===== config.mk =====
export PLATFORM = asap7
export DESIGN_NAME = div_controller_flat
export DESIGN_NICKNAME = d
export VERILOG_FILES = /design/src/rtl/div_controller_if.sv /design/src/rtl/div_controller.sv /design/src/flat_wrapper.sv
export SDC_FILE = /design/constraint.sdc
export NUM_CORES = 1
export LEC_CHECK = 0
export BUFFER_PORTS_ARGS = -buffer_cell BUFx2_ASAP7_75t_R
export CAP_MARGIN = 20
export CORE_UTILIZATION = 50
export CORNER = BC
export CTS_CLUSTER_SIZE = 12
export DETAILED_ROUTE_END_ITERATION = 6
export PLACE_DENSITY_LB_ADDON = 0.1
export SETUP_SLACK_MARGIN = 2.0
export SYNTH_ARGS = -nofsm -noshare
export SYNTH_HDL_FRONTEND = slang
export SYNTH_SLANG_ARGS = --single-unit

===== constraint.sdc =====
# times in ps, capacitances in fF
create_clock -name clk -period 170 [get_ports clk]
set_clock_uncertainty 10 [all_clocks]
set_input_delay 34 -clock clk [delete_from_list [all_inputs] [get_ports clk]]
set_output_delay 34 -clock clk [all_outputs]
set_load 5 [all_outputs]

===== src/rtl/div_controller_if.sv =====
// Handshake and datapath-strobe bundle for div_controller.
//   master : side that issues requests and owns the datapath (start, upd, dz)
//   slave  : the controller (ld, ld2, cng, busy, done, err, iter)
//   start  - request a divide
//   upd    - registered comparator result R >= D
//   dz     - divisor register equals zero
//   ld     - load D, R and clear Q
//   ld2    - comparator sample enable
//   cng    - subtract step
//   busy   - operation in progress
//   done   - one-cycle completion pulse
//   err    - divide-by-zero or iteration-limit error
//   iter   - subtractions issued in the current or last operation
interface div_controller_if #(
  parameter int unsigned CNT_W = 8
);
  logic             start;
  logic             upd;
  logic             dz;
  logic             ld;
  logic             ld2;
  logic             cng;
  logic             busy;
  logic             done;
  logic             err;
  logic [CNT_W-1:0] iter;

  modport master (
    output start, upd, dz,
    input  ld, ld2, cng, busy, done, err, iter
  );

  modport slave (
    input  start, upd, dz,
    output ld, ld2, cng, busy, done, err, iter
  );
endinterface


===== src/rtl/div_controller.sv =====
// Moore FSM sequencing an 8-bit repeated-subtraction divider datapath.
// Ports:
//   clk  - system clock, rising edge
//   rst  - synchronous active-high reset
//   bus  - div_controller_if slave modport (start/upd/dz in,
//          ld/ld2/cng/busy/done/err/iter out)
// Parameters:
//   CNT_W    - width of the iteration counter and iter output
//   MAX_ITER - subtractions allowed before aborting with err (< 2**CNT_W)
module div_controller #(
  parameter int unsigned CNT_W    = 8,
  parameter int unsigned MAX_ITER = 255
) (
  input  logic            clk,
  input  logic            rst,
  div_controller_if.slave bus
);

  typedef enum logic [2:0] {
    S_IDLE,
    S_LOAD,
    S_CMP,
    S_EVAL,
    S_SUB,
    S_DONE,
    S_ERR
  } state_t;

  localparam logic [CNT_W-1:0] ITER_LIMIT = CNT_W'(MAX_ITER);

  state_t           state;
  state_t           state_nx;
  logic [CNT_W-1:0] iter_q;
  logic             err_q;

  always_ff @(posedge clk) begin
    if (rst) begin
      state  <= S_IDLE;
      iter_q <= '0;
      err_q  <= 1'b0;
    end else begin
      state <= state_nx;
      if (state == S_IDLE && bus.start) begin
        iter_q <= '0;
        err_q  <= 1'b0;
      end else if (state == S_SUB) begin
        iter_q <= iter_q + CNT_W'(1);
      end
      // ERR is only entered from CMP/EVAL, so this fires once on entry.
      if (state_nx == S_ERR) begin
        err_q <= 1'b1;
      end
    end
  end

  always_comb begin
    state_nx = state;
    bus.ld   = 1'b0;
    bus.ld2  = 1'b0;
    bus.cng  = 1'b0;
    bus.busy = 1'b1;
    bus.done = 1'b0;
    unique case (state)
      S_IDLE: begin
        bus.busy = 1'b0;
        if (bus.start) state_nx = S_LOAD;
      end
      S_LOAD: begin
        bus.ld   = 1'b1;
        state_nx = S_CMP;
      end
      S_CMP: begin
        bus.ld2  = 1'b1;
        state_nx = bus.dz ? S_ERR : S_EVAL;
      end
      S_EVAL: begin
        // Limit is checked before issuing a subtract: exactly MAX_ITER allowed.
        if (!bus.upd)                 state_nx = S_DONE;
        else if (iter_q == ITER_LIMIT) state_nx = S_ERR;
        else                          state_nx = S_SUB;
      end
      S_SUB: begin
        bus.cng  = 1'b1;
        state_nx = S_CMP;
      end
      S_DONE: begin
        bus.done = 1'b1;
        state_nx = S_IDLE;
      end
      S_ERR: begin
        bus.done = 1'b1;
        state_nx = S_IDLE;
      end
      default: state_nx = S_IDLE;
    endcase
  end

  assign bus.err  = err_q;
  assign bus.iter = iter_q;

endmodule

===== src/flat_wrapper.sv =====
// flat-port wrapper written by rule: the top's interface ports become plain ports
module div_controller_flat 
#(
  parameter int unsigned CNT_W    = 8,
  parameter int unsigned MAX_ITER = 255
)
  (clk, rst, bus_start, bus_upd, bus_dz, bus_ld, bus_ld2, bus_cng, bus_busy, bus_done, bus_err, bus_iter);
  div_controller_if #(.CNT_W(CNT_W)) bus_i ();
  input  logic clk;
  input  logic rst;
  input wire logic [$bits(bus_i.start)-1:0] bus_start;
  input wire logic [$bits(bus_i.upd)-1:0] bus_upd;
  input wire logic [$bits(bus_i.dz)-1:0] bus_dz;
  output wire logic [$bits(bus_i.ld)-1:0] bus_ld;
  output wire logic [$bits(bus_i.ld2)-1:0] bus_ld2;
  output wire logic [$bits(bus_i.cng)-1:0] bus_cng;
  output wire logic [$bits(bus_i.busy)-1:0] bus_busy;
  output wire logic [$bits(bus_i.done)-1:0] bus_done;
  output wire logic [$bits(bus_i.err)-1:0] bus_err;
  output wire logic [$bits(bus_i.iter)-1:0] bus_iter;
  assign bus_i.start = bus_start;
  assign bus_i.upd = bus_upd;
  assign bus_i.dz = bus_dz;
  assign bus_ld = bus_i.ld;
  assign bus_ld2 = bus_i.ld2;
  assign bus_cng = bus_i.cng;
  assign bus_busy = bus_i.busy;
  assign bus_done = bus_i.done;
  assign bus_err = bus_i.err;
  assign bus_iter = bus_i.iter;
  div_controller #(.CNT_W(CNT_W), .MAX_ITER(MAX_ITER)) u_core (.clk(clk), .rst(rst), .bus(bus_i));
endmodule

### After elaboration in Yosys (flattened, before gate mapping)

Cells that the tools add are included.

| cells by class | value |
|---|---|
| add/subtract/negate cells | 1 |
| equal/unequal tests | 8 |
| muxes and demuxes | 12 |
| reductions and logical operators | 6 |

Operator list:

| operator | count |
|---|---|
| equality test 3 bit (second input constant) | 4 |
| case mux 3 bit (4 select lines) | 1 |
| 2-to-1 mux 3 bit | 3 |
| adder 8 x 1 -> 8 bit (second input constant) | 1 |
| equality test 8 bit (second input constant) | 1 |
| 2-to-1 mux 1 bit | 7 |
| equality test 3 x 2 -> 1 bit (second input constant) | 2 |
| OR reduction 2 bit | 3 |
| equality test 3 x 1 -> 1 bit (second input constant) | 1 |
| logical NOT 3 bit | 1 |
| 2-to-1 mux 2 bit | 1 |
| nonzero test 2 bit | 1 |
| logical AND 1 bit | 1 |

| word-level totals | value |
|---|---|
| register bits | 12 |
| output and inout bits | 14 |
| word-level logic and storage cells | 30 |

### Longest topological paths before layout

Gate-level depths: netlist (run 1).

| depth | value |
|---|---|
| depth in word-level cells | 6 |
| gate-level depth with buffers | 5 |
| gate-level depth less buffers | 4 |

### Worst setup path before layout (run 1)

Ideal clock, no wire load.

| path | value |
|---|---|
| path type | reg2reg |
| from | register u_core.iter_q[1] (netlist: u_core.bus.iter[1]) |
| to | register u_core.iter_q[6] (netlist: u_core.bus.iter[6]) |
| setup time | 15.0 ps |
| arrival | 138.2 ps |
| data required time | 145.0 ps |
| path slack | 6.8 ps |
| stages on the path, launching flop included | 5 |
| clock period less this slack | 163.2 ps |
| cells stage by stage | DFFHQNx1 -> OR3x2 -> OR5x1 -> XNOR2x1 -> AND2x4 |

| on the way | value |
|---|---|
| longest elaborated chain between the ends | 1 |

RTL lines:

| item | RTL line | RTL |
|---|---|---|
| start: declaration | div_controller.sv:33 | `logic [CNT_W-1:0] iter_q;` |
| start signal: assignment | div_controller.sv:47 | `iter_q <= iter_q + CNT_W'(1);` |
| adder 8 x 1 -> 8 bit | div_controller.sv:47 |  |

No other way between the ends.
A chain may end at the register's enable or synchronous reset.

### Final worst setup path (run 1)

| path | value |
|---|---|
| from | register u_core.state[0] |
| to | output bus_done |

| on the way | value |
|---|---|
| longest elaborated chain between the ends | 3 |

RTL lines:

| item | RTL line | RTL |
|---|---|---|
| start: declaration | div_controller.sv:31 | `state_t state;` |
| start signal: assignment | div_controller.sv:42 | `state <= state_nx;` |
| equality test 3 bit | div_controller.sv:63 | `unique case (state)` |
| OR reduction 2 bit (no source line) * | n/a |  |
| 2-to-1 mux 1 bit * | div_controller.sv:63 |  |
| end: declaration | flat_wrapper.sv:18 | `output wire logic [$bits(bus_i.done)-1:0] bus_done;` |

Every way passes the cells marked *; elsewhere a longest branch is shown, timed or not.

==> reports/metrics.csv, run 1 <==
stage,metric,value,unit
die,Core Footprint,17.5,sq um
die,row cnt,15,
routing,DRC,0,
grt,grt ovf,0,
sta,Tightest Pin Transition,51.7,ps
worst_hold_path,worst min-delay path category,input pin to register,
worst_setup_path,FF-to-FF Start,u_core.state[1],
placement,hpwl dp,127,microns
sta,Worst Slack Setup Final,-16.9,ps
worst_setup_path,WP data required,126,ps
power,Cell Pwr Density,22200,mW/mm^2
layout,Final Cell Area,14.0,sq um
yosys,sequential-to-total area share from yosys stat,36.3,%
sta,Final Critical Period,187,ps
yosys,Yosys top cell area share,36.3,%
layout,Area Growth Syn to Fin,44.9,%
grt,total track usage,5.90,%
sta,fin crit share,110,%
grt,vias in the first global route,742,
worst_setup_path,Worst setup SP type,register,
routing,drt pass-1 iters,3,
die,Die Ht,6.39,microns
worst_setup_path,critical path endpoint category,primary output,
routing,Vias,762,
layout,share of cells above drive strength 1,53.0,%
layout,Final Non-Filler Cells,147,
clock_network,Max Root-Sink Buffers,2,
status,outcome,finished with violations,
clock_network,clk root buf,BUFx2,
grt,largest net degree at the start of global routing,10,
power,total power,311,uW
layout,# nets final,123,
routing,final wirelength,184,microns
sta,Setup TNS,-119,ps
sta,relative slew slack,83.8,%
placement,Placed Cells,132,
power,Leak,10.5,nW
yosys,Yosys top cell by area,DFFHQNx1,
sta,max frequency,5350,MHz
die,DIE AREA,40.8,sq um
placement,dpl ws,5.82,ps
sta,worst hold margin,4.21,ps
worst_setup_path,Worst EP arrival,143,ps
layout,Diodes inserted,0,
sta,Final Hold Fails,0,
clock_network,htree depth,1,
clock_network,worst skew pair latency,31,ps
yosys,Gate Count Post-Synth,78,
placement,IO Port Bufs,18,
yosys,"count leader, synth",INVx1,
routing,Via density,5.18,
power,VDD IR max,5.93,mV
yosys,top post-synthesis cells by count,"15 x INVx1, 12 x DFFHQNx1, 9 x AND3x1",
worst_hold_path,min-delay src,rst,
yosys,ys async rst share,0,%
die,number of placed I/O pins,19,
clock_network,CTS Sinks,12,
clock_network,"CTS clk-pin slew, worst paths",18,ps
routing,WL per Instance,1.25,microns
clock_network,CTS Buf Count,3,
yosys,"Net Count, Synth",83,
yosys,Area contributors post-synth,"DFFHQNx1 36%, AND3x1 8.2%, INVx1 6.8%, XNOR2x1 5.4%, OR2x2 4.5%",
sta,Setup Viol. Count Final,12,
worst_setup_path,Crit Path Class,register to primary output,
die,Die Width,6.39,microns
yosys,synth unique cells,28,
yosys,synthesized area per cell,0.124,sq um
placement,RePlAce Congestion,0.519,
yosys,Most used DFF post-synth,DFFHQNx1,
worst_hold_path,Hold Crit Depth,2,
worst_setup_path,Worst R2R Path Depth,7,
yosys,post-synthesis instance area,9.64,sq um
grt,global-route wire length before repair,309,microns
placement,placed inst area,12.4,sq um
yosys,synthesis warning total,1,
clock_network,CTS tree,done,
sta,RSZ-0062 raised after global routing,true,
sta,Final Max Tran Viols,0,
worst_setup_path,Critical Path Source,u_core.state[0],
status,failing checks,negative setup slack,
worst_setup_path,Critical Path Fanout Max,8,
die,Initial Utilization,55.1,%
layout,fin util,79.8,%
routing,DRT antenna net count,0,
routing,DR iter-0 viols,25,
yosys,Yosys reg bits,12,
job,Max Cap Violations,0,
sequential cells by signal, indices dropped and copies added, names as in the netlist:
register         count
u_core.bus.err       1
u_core.state         3
u_core.bus.iter      8
power by group:
group	switching, mW	internal (mW)	leakage, nW
Sequential	0.00461	0.114	2.01
Combinational	0.0554	0.0609	8.29
Clock	0.0380	0.0379	0.217
Total	0.0980	0.213	10.5
critical path, cell delays in order (launching register included):
cell      delay [ps]
DFFHQNx1          41
BUFx6f            17
XOR2x2            26
AND2x4            14
BUFx6f            13
layer usage:
metal	up-vias	routed length [microns]	share of wire (%)	GRT usage, %
M3	39	89	48	10.9
M7	-	0	0	0
M6	0	0	0	0
M2	383	72	39	12.8
M5	0	7	3.8	2.40
M4	12	15	8.2	2.86
M1	328	-	-	-
cell families (layout without fill, tap and decap cells):
logic type / Yosys count / after routing / share of synthesized area (%)
simple gates: 34 / 34 / 34.3
xor+xnor: 5 / 5 / 8.77
buf+inv: 18 / 57 / 9.98
flops: 12 / 12 / 36.3
compound gates: 9 / 9 / 10.6
area by class of cell:
cell class / instances / area, sq um
inverter: 15 / 0.656
timing repair buffer: 38 / 3.35
sequential: 12 / 3.51
multi-input combinational: 48 / 5.23
fill: 88 / 3.53
clock buffer: 4 / 0.335
tap: 30 / 0.875
timing repair:
action,4_1_cts,5_1_grt
endpoints found under the setup margin,5,12
pin swaps,4,8
setup buffers,7,4
resized for setup,8,2
hold buffers,0,0
worst paths after layout:
check | endpoint | slack, ps
worst max-delay path | bus_done | -17
worst min-delay path | u_core.state[1] | 4
worst min register to register | u_core.bus.err | 35
worst max register to register | u_core.bus.iter[6] | -13
cells in the final DEF, fill, tap and decap left out, types with 3 or more instances in the layout:
cell	netlist	routed
BUFx3	1	20
BUFx2	1	17
INVx1	15	15
DFFHQNx1	12	11
AND3x1	9	9
OR2x2	5	5
BUFx6f	1	4
AOI21x1	3	3
XNOR2x1	3	3
NAND2x1	3	3
Power figures use the tool's default switching activity.
==> inputs of run 2 (changes only) <==
Settings changed: ABC_AREA from default to 1.
==> reports/metrics.csv, run 2 <==
stage,metric,value,unit
status,outcome,finished with violations,
status,failing checks,negative setup slack,
yosys,synthesis warning total,1,
layout,Area Growth Syn to Fin,41.5,%
placement,dpl ws,8.23,ps
yosys,Yosys top cell by area,DFFHQNx1,
sta,Worst Slack Setup Final,-15.8,ps
worst_setup_path,WP data required,126,ps
routing,WL per Instance,1.22,microns
yosys,"Net Count, Synth",92,
clock_network,htree depth,1,
worst_setup_path,Crit Path Class,register to primary output,
die,Core Footprint,19.4,sq um
clock_network,clk root buf,BUFx2,
yosys,area fraction in compound gates after synthesis,16.1,%
layout,Diodes inserted,0,
power,Leak,9.76,nW
grt,vias in the first global route,772,
placement,hpwl dp,141,microns
worst_setup_path,Max stage delay on crit path,45,ps
yosys,sequential-to-total area share from yosys stat,33.9,%
layout,share of cells above drive strength 1,40.2,%
sta,Setup Viol. Count Final,10,
yosys,top post-synthesis cells by count,"17 x INVx1, 14 x NOR2x1, 12 x DFFHQNx1",
placement,IO Port Bufs,18,
routing,final wirelength,188,microns
grt,global-route wire length before repair,310,microns
yosys,synthesized area per cell,0.119,sq um
layout,"commonest non-fill, non-tap cell in the layout",BUFx2,
layout,Final Non-Filler Cells,154,
worst_setup_path,Crit-path slowest cell,DFFHQNx1,
clock_network,Max Root-Sink Buffers,2,
yosys,xor/xnor share of the synthesized area,0,%
worst_setup_path,r2r setup slk,-3,ps
job,Max Cap Violations,0,
placement,RePlAce Congestion,0.493,
worst_setup_path,crit path cell chain,AND2x2 -> NOR2x2 -> OAI21x1 -> INVx1 -> BUFx3,
worst_setup_path,Worst setup SP type,register,
sta,Tightest Pin Transition,32.9,ps
worst_hold_path,worst min-delay path category,input pin to register,
yosys,Area contributors post-synth,"DFFHQNx1 34%, NOR2x1 12%, OAI21x1 9.0%, NAND2x1 8.5%, INVx1 7.2%",
clock_network,"CTS clk-pin slew, worst paths",18,ps
sta,Final Critical Period,186,ps
yosys,post-synthesis instance area,10.3,sq um
clock_network,CTS Hold Buffers Added,0,
layout,sequential cell area,3.51,sq um
clock_network,CTS Buf Count,3,
sta,Setup TNS,-74.1,ps
clock_network,CTS Sinks,12,
grt,grt ovf,0,
routing,Via density,5.12,
worst_setup_path,"Largest delay share family, worst path",flip-flops,
grt,largest net degree at the start of global routing,10,
routing,Vias,789,
die,Die Width,6.55,microns
yosys,ys async rst share,0,%
sta,RSZ-0062 raised after global routing,true,
grt,total track usage,5.91,%
routing,drt pass-1 iters,2,
power,VDD IR max,6.31,mV
routing,DRT antenna net count,0,
worst_setup_path,critical path endpoint category,primary output,
yosys,"count leader, synth",INVx1,
layout,# fillers,106,
worst_setup_path,Worst Path Buf+Inv,2,
worst_setup_path,Critical Path Fanout Max,3,
sta,relative slew slack,89.7,%
die,number of placed I/O pins,19,
yosys,main combinational cell family by area after synthesis,simple AND/OR/NAND/NOR gates,
layout,most frequent cells in the layout,"17 x BUFx2, 15 x INVx1, 14 x BUFx3",
yosys,Most used DFF post-synth,DFFHQNx1,
clock_network,worst skew pair latency,31,ps
power,Cell Pwr Density,20500,mW/mm^2
routing,DR iter-0 viols,6,
yosys,Yosys reg bits,12,
sta,fin crit share,109,%
worst_setup_path,Worst EP arrival,142,ps
yosys,synth unique cells,18,
clock_network,CTS tree,done,
placement,Placed Cells,141,
routing,DRC,0,
die,row cnt,16,
sta,max frequency,5380,MHz
sta,Final Max Tran Viols,0,
yosys,post-synthesis adder-cell area fraction,0,%
sta,Final Hold Fails,0,
layout,# nets final,128,
die,DIE AREA,42.9,sq um
die,Initial Utilization,53.4,%
yosys,Gate Count Post-Synth,87,
layout,Multi-input gate area,5.76,sq um
yosys,Yosys top cell area share,33.9,%
yosys,simple-gate portion of the synthesized area,38.5,%
layout,max FFs per register,8,
die,Die Ht,6.55,microns
## run 2: per-layer routing
metal / wire length [microns] / vias to the layer above / track usage [%]
M7: 0 / - / 0
M6: 0 / 0 / 0
M5: 10 / 0 / 3.59
M4: 17 / 12 / 2.90
M3: 91 / 28 / 11.6
M2: 69 / 412 / 10.9
M1: - / 337 / -
## run 2: cells by family after synthesis
| logic type | after synthesis |
|---|---|
| AND/OR/NAND/NOR | 40 |
| buffers and inverters | 21 |
| flip-flops | 12 |
| AO/OA/AOI/OAI | 14 |
## run 2: final cells by class
class | count | share of cell area [%]
repair buffers | 34 | 21.8
inverters | 18 | 6.38
well taps | 32 | 6.38
flip-flops and latches | 12 | 24.0
multi-input cells | 54 | 39.4
clock buffers | 4 | 1.99
## run 2: power breakdown
group,switching [mW],internal [mW],total [mW]
sequential,0.00428,0.113,0.117
clock,0.0372,0.0313,0.0685
combinational,0.0612,0.0530,0.114
total,0.103,0.197,0.300
## run 2: metrics by stage
stage	area, sq um	power [mW]	hold slack (ps)	util, %
after global placement	13.1	0.211	29.7	67.8
after detailed placement	13.1	0.211	29.6	67.8
final	14.6	0.300	1.23	75.5
after global routing	14.6	0.308	0.634	75.5
after CTS	14.2	0.295	1.23	73.3
after floorplan	10.4	0.187	18.7	-
## run 2: path summary, 6_finish.rpt
check / startpoint / endpoint / cells past startpoint
setup / recovery: u_core.state[1] / bus_done / 5
hold / removal: rst / u_core.state[0] / 2
setup reg to reg: u_core.state[0] / u_core.bus.iter[4] / 8
hold reg to reg: u_core.bus.iter[6] / u_core.bus.iter[6] / 1
## run 2: worst register-to-register path, stage by stage, from the launching register on
cell,delay [ps]
DFFHQNx1,45
BUFx6f,19
NAND2x2,14
NOR2x2,9
BUFx3,16
AOI21x1,12
BUFx6f,17
OAI21x1,11
AOI21x1,10
## run 2: what timing repair did
action | 4_1_cts | 5_1_grt
cloned | 0 | 1
endpoints found under the setup margin | 5 | 14
resized for setup | 10 | 2
pin swaps | 3 | 6
endpoints found under the hold margin | 0 | 0
setup buffers | 5 | 3
==> inputs of run 3 (changes only) <==
Settings changed: CORE_ASPECT_RATIO from default to 1.2.
==> reports/metrics.csv, run 3 (synthesis results as in run 2) <==
stage,metric,value,unit
layout,sequential cell area,3.54,sq um
die,DIE AREA,42.9,sq um
power,VDD IR max,5.53,mV
layout,"commonest non-fill, non-tap cell in the layout",BUFx3,
worst_setup_path,Crit Path Class,register to primary output,
layout,Final Cell Area,15.1,sq um
clock_network,CTS Buf Count,3,
worst_hold_path,Hold EP,u_core.state[0],
worst_setup_path,Worst R2R Path Depth,8,
grt,largest net degree at the start of global routing,10,
layout,share of cells above drive strength 1,44.0,%
sta,relative slew slack,89.6,%
grt,total track usage,5.78,%
power,Leak,10.1,nW
routing,WL per Instance,1.16,microns
routing,Vias,795,
worst_setup_path,CP dominant cell by count,BUFx6f,
worst_setup_path,Worst setup SP type,register,
grt,global-route wire length before repair,310,microns
layout,fin util,75.8,%
sta,RSZ-0062 raised after global routing,true,
sta,Final Hold Fails,0,
clock_network,htree depth,1,
sta,Final Critical Period,187,ps
clock_network,CTS Sinks,12,
routing,Via density,4.94,
worst_setup_path,Worst EP arrival,143,ps
routing,final wirelength,186,microns
clock_network,Max Root-Sink Buffers,2,
worst_hold_path,Hold Crit Depth,2,
worst_setup_path,Worst Path Buf+Inv,3,
worst_setup_path,critical path endpoint category,primary output,
worst_hold_path,min-delay src,rst,
worst_setup_path,Crit-path slowest cell,DFFHQNx2,
clock_network,"CTS clk-pin slew, worst paths",18,ps
layout,Diodes inserted,0,
worst_setup_path,FF-to-FF Start,u_core.state[1],
die,number of placed I/O pins,19,
worst_setup_path,Max stage delay on crit path,52,ps
layout,Final Non-Filler Cells,161,
worst_setup_path,r2r setup slk,-9,ps
layout,# nets final,131,
placement,hpwl dp,140,microns
routing,DRC,0,
sta,Final Max Tran Viols,0,
sta,Setup TNS,-132,ps
placement,Placed Cells,144,
power,total power,320,uW
sta,max frequency,5340,MHz
layout,max FFs per register,8,
worst_setup_path,Critical Path Fanout Max,4,
power,Cell Pwr Density,21100,mW/mm^2
die,Core Footprint,19.9,sq um
die,Initial Utilization,51.8,%
status,outcome,finished with violations,
placement,IO Port Bufs,18,
worst_setup_path,WP data required,126,ps
worst_setup_path,reg-to-reg endpoint,u_core.bus.iter[2],
sta,Setup Viol. Count Final,14,
sta,Worst Slack Setup Final,-17.2,ps
routing,DR iter-0 viols,11,
clock_network,CTS tree,done,
die,row cnt,18,
layout,most frequent cells in the layout,"18 x BUFx3, 16 x BUFx2, 14 x INVx1",
worst_hold_path,worst min-delay path category,input pin to register,
clock_network,clk root buf,BUFx2,
worst_setup_path,crit path cell chain,BUFx6f -> NAND2x2 -> NOR2x2 -> INVx2 -> BUFx6f,
job,Max Cap Violations,0,
die,Die Width,6.15,microns
clock_network,CTS Hold Buffers Added,0,
sta,Tightest Pin Transition,33.2,ps
layout,# fillers,103,
grt,vias in the first global route,783,
status,failing checks,negative setup slack,
die,Die Ht,6.98,microns
grt,grt ovf,0,
layout,Area Growth Syn to Fin,46.3,%
worst_setup_path,"Largest delay share family, worst path",flip-flops,
sta,fin crit share,110,%
clock_network,worst skew pair latency,30,ps
placement,dpl ws,1.20,ps
layout,Multi-input gate area,5.82,sq um
placement,RePlAce Congestion,0.493,
placement,placed inst area,13.0,sq um
routing,drt pass-1 iters,2,
routing,DRT antenna net count,0,
sta,worst hold margin,3.55,ps
run 3: power by group:
| part | total [mW] | switching [mW] | leakage (nW) | internal [mW] |
|---|---|---|---|---|
| Clock | 0.0753 | 0.0374 | 0.217 | 0.0379 |
| Sequential | 0.119 | 0.00523 | 2.10 | 0.114 |
| Combinational | 0.125 | 0.0640 | 7.76 | 0.0612 |
run 3: worst max-delay path by stage:
stage | cells after the start | slack (ps) | from | end
after floorplan | 5 | 3 | u_core.state[0] | u_core.bus.iter[2]
after global placement | 5 | 5 | u_core.state[1] | bus_done
after detailed placement | 5 | 1 | u_core.state[1] | bus_done
after CTS | 5 | -18 | u_core.state[1] | bus_busy
after global routing | 5 | -22 | u_core.state[1] | bus_done
final | 5 | -17 | u_core.state[1] | bus_busy
run 3: final cells by class:
type / instances / share of cell area [%]
flip-flops and latches: 12 / 23.4
multi-input cells: 54 / 38.5
repair buffers: 37 / 22.5
clock buffers: 4 / 2.22
well taps: 36 / 6.94
inverters: 18 / 6.46
run 3: layer usage:
| metal | up-vias | GRT usage (%) | wire length [microns] |
|---|---|---|---|
| M3 | 30 | 11.4 | 96 |
| M1 | 343 | - | - |
| M6 | 0 | 0 | 0 |
| M7 | - | 0 | 0 |
| M5 | 0 | 3.08 | 9 |
| M2 | 407 | 11.4 | 66 |
| M4 | 15 | 2.50 | 14 |
run 3: repair_timing:
| item | CTS | global route |
|---|---|---|
| setup endpoints to repair | 5 | 14 |
| resized for setup | 15 | 6 |
| endpoints found under the hold margin | 0 | 0 |
| cloned | 0 | 1 |
| setup buffers | 9 | 3 |
| pin swaps | 4 | 5 |
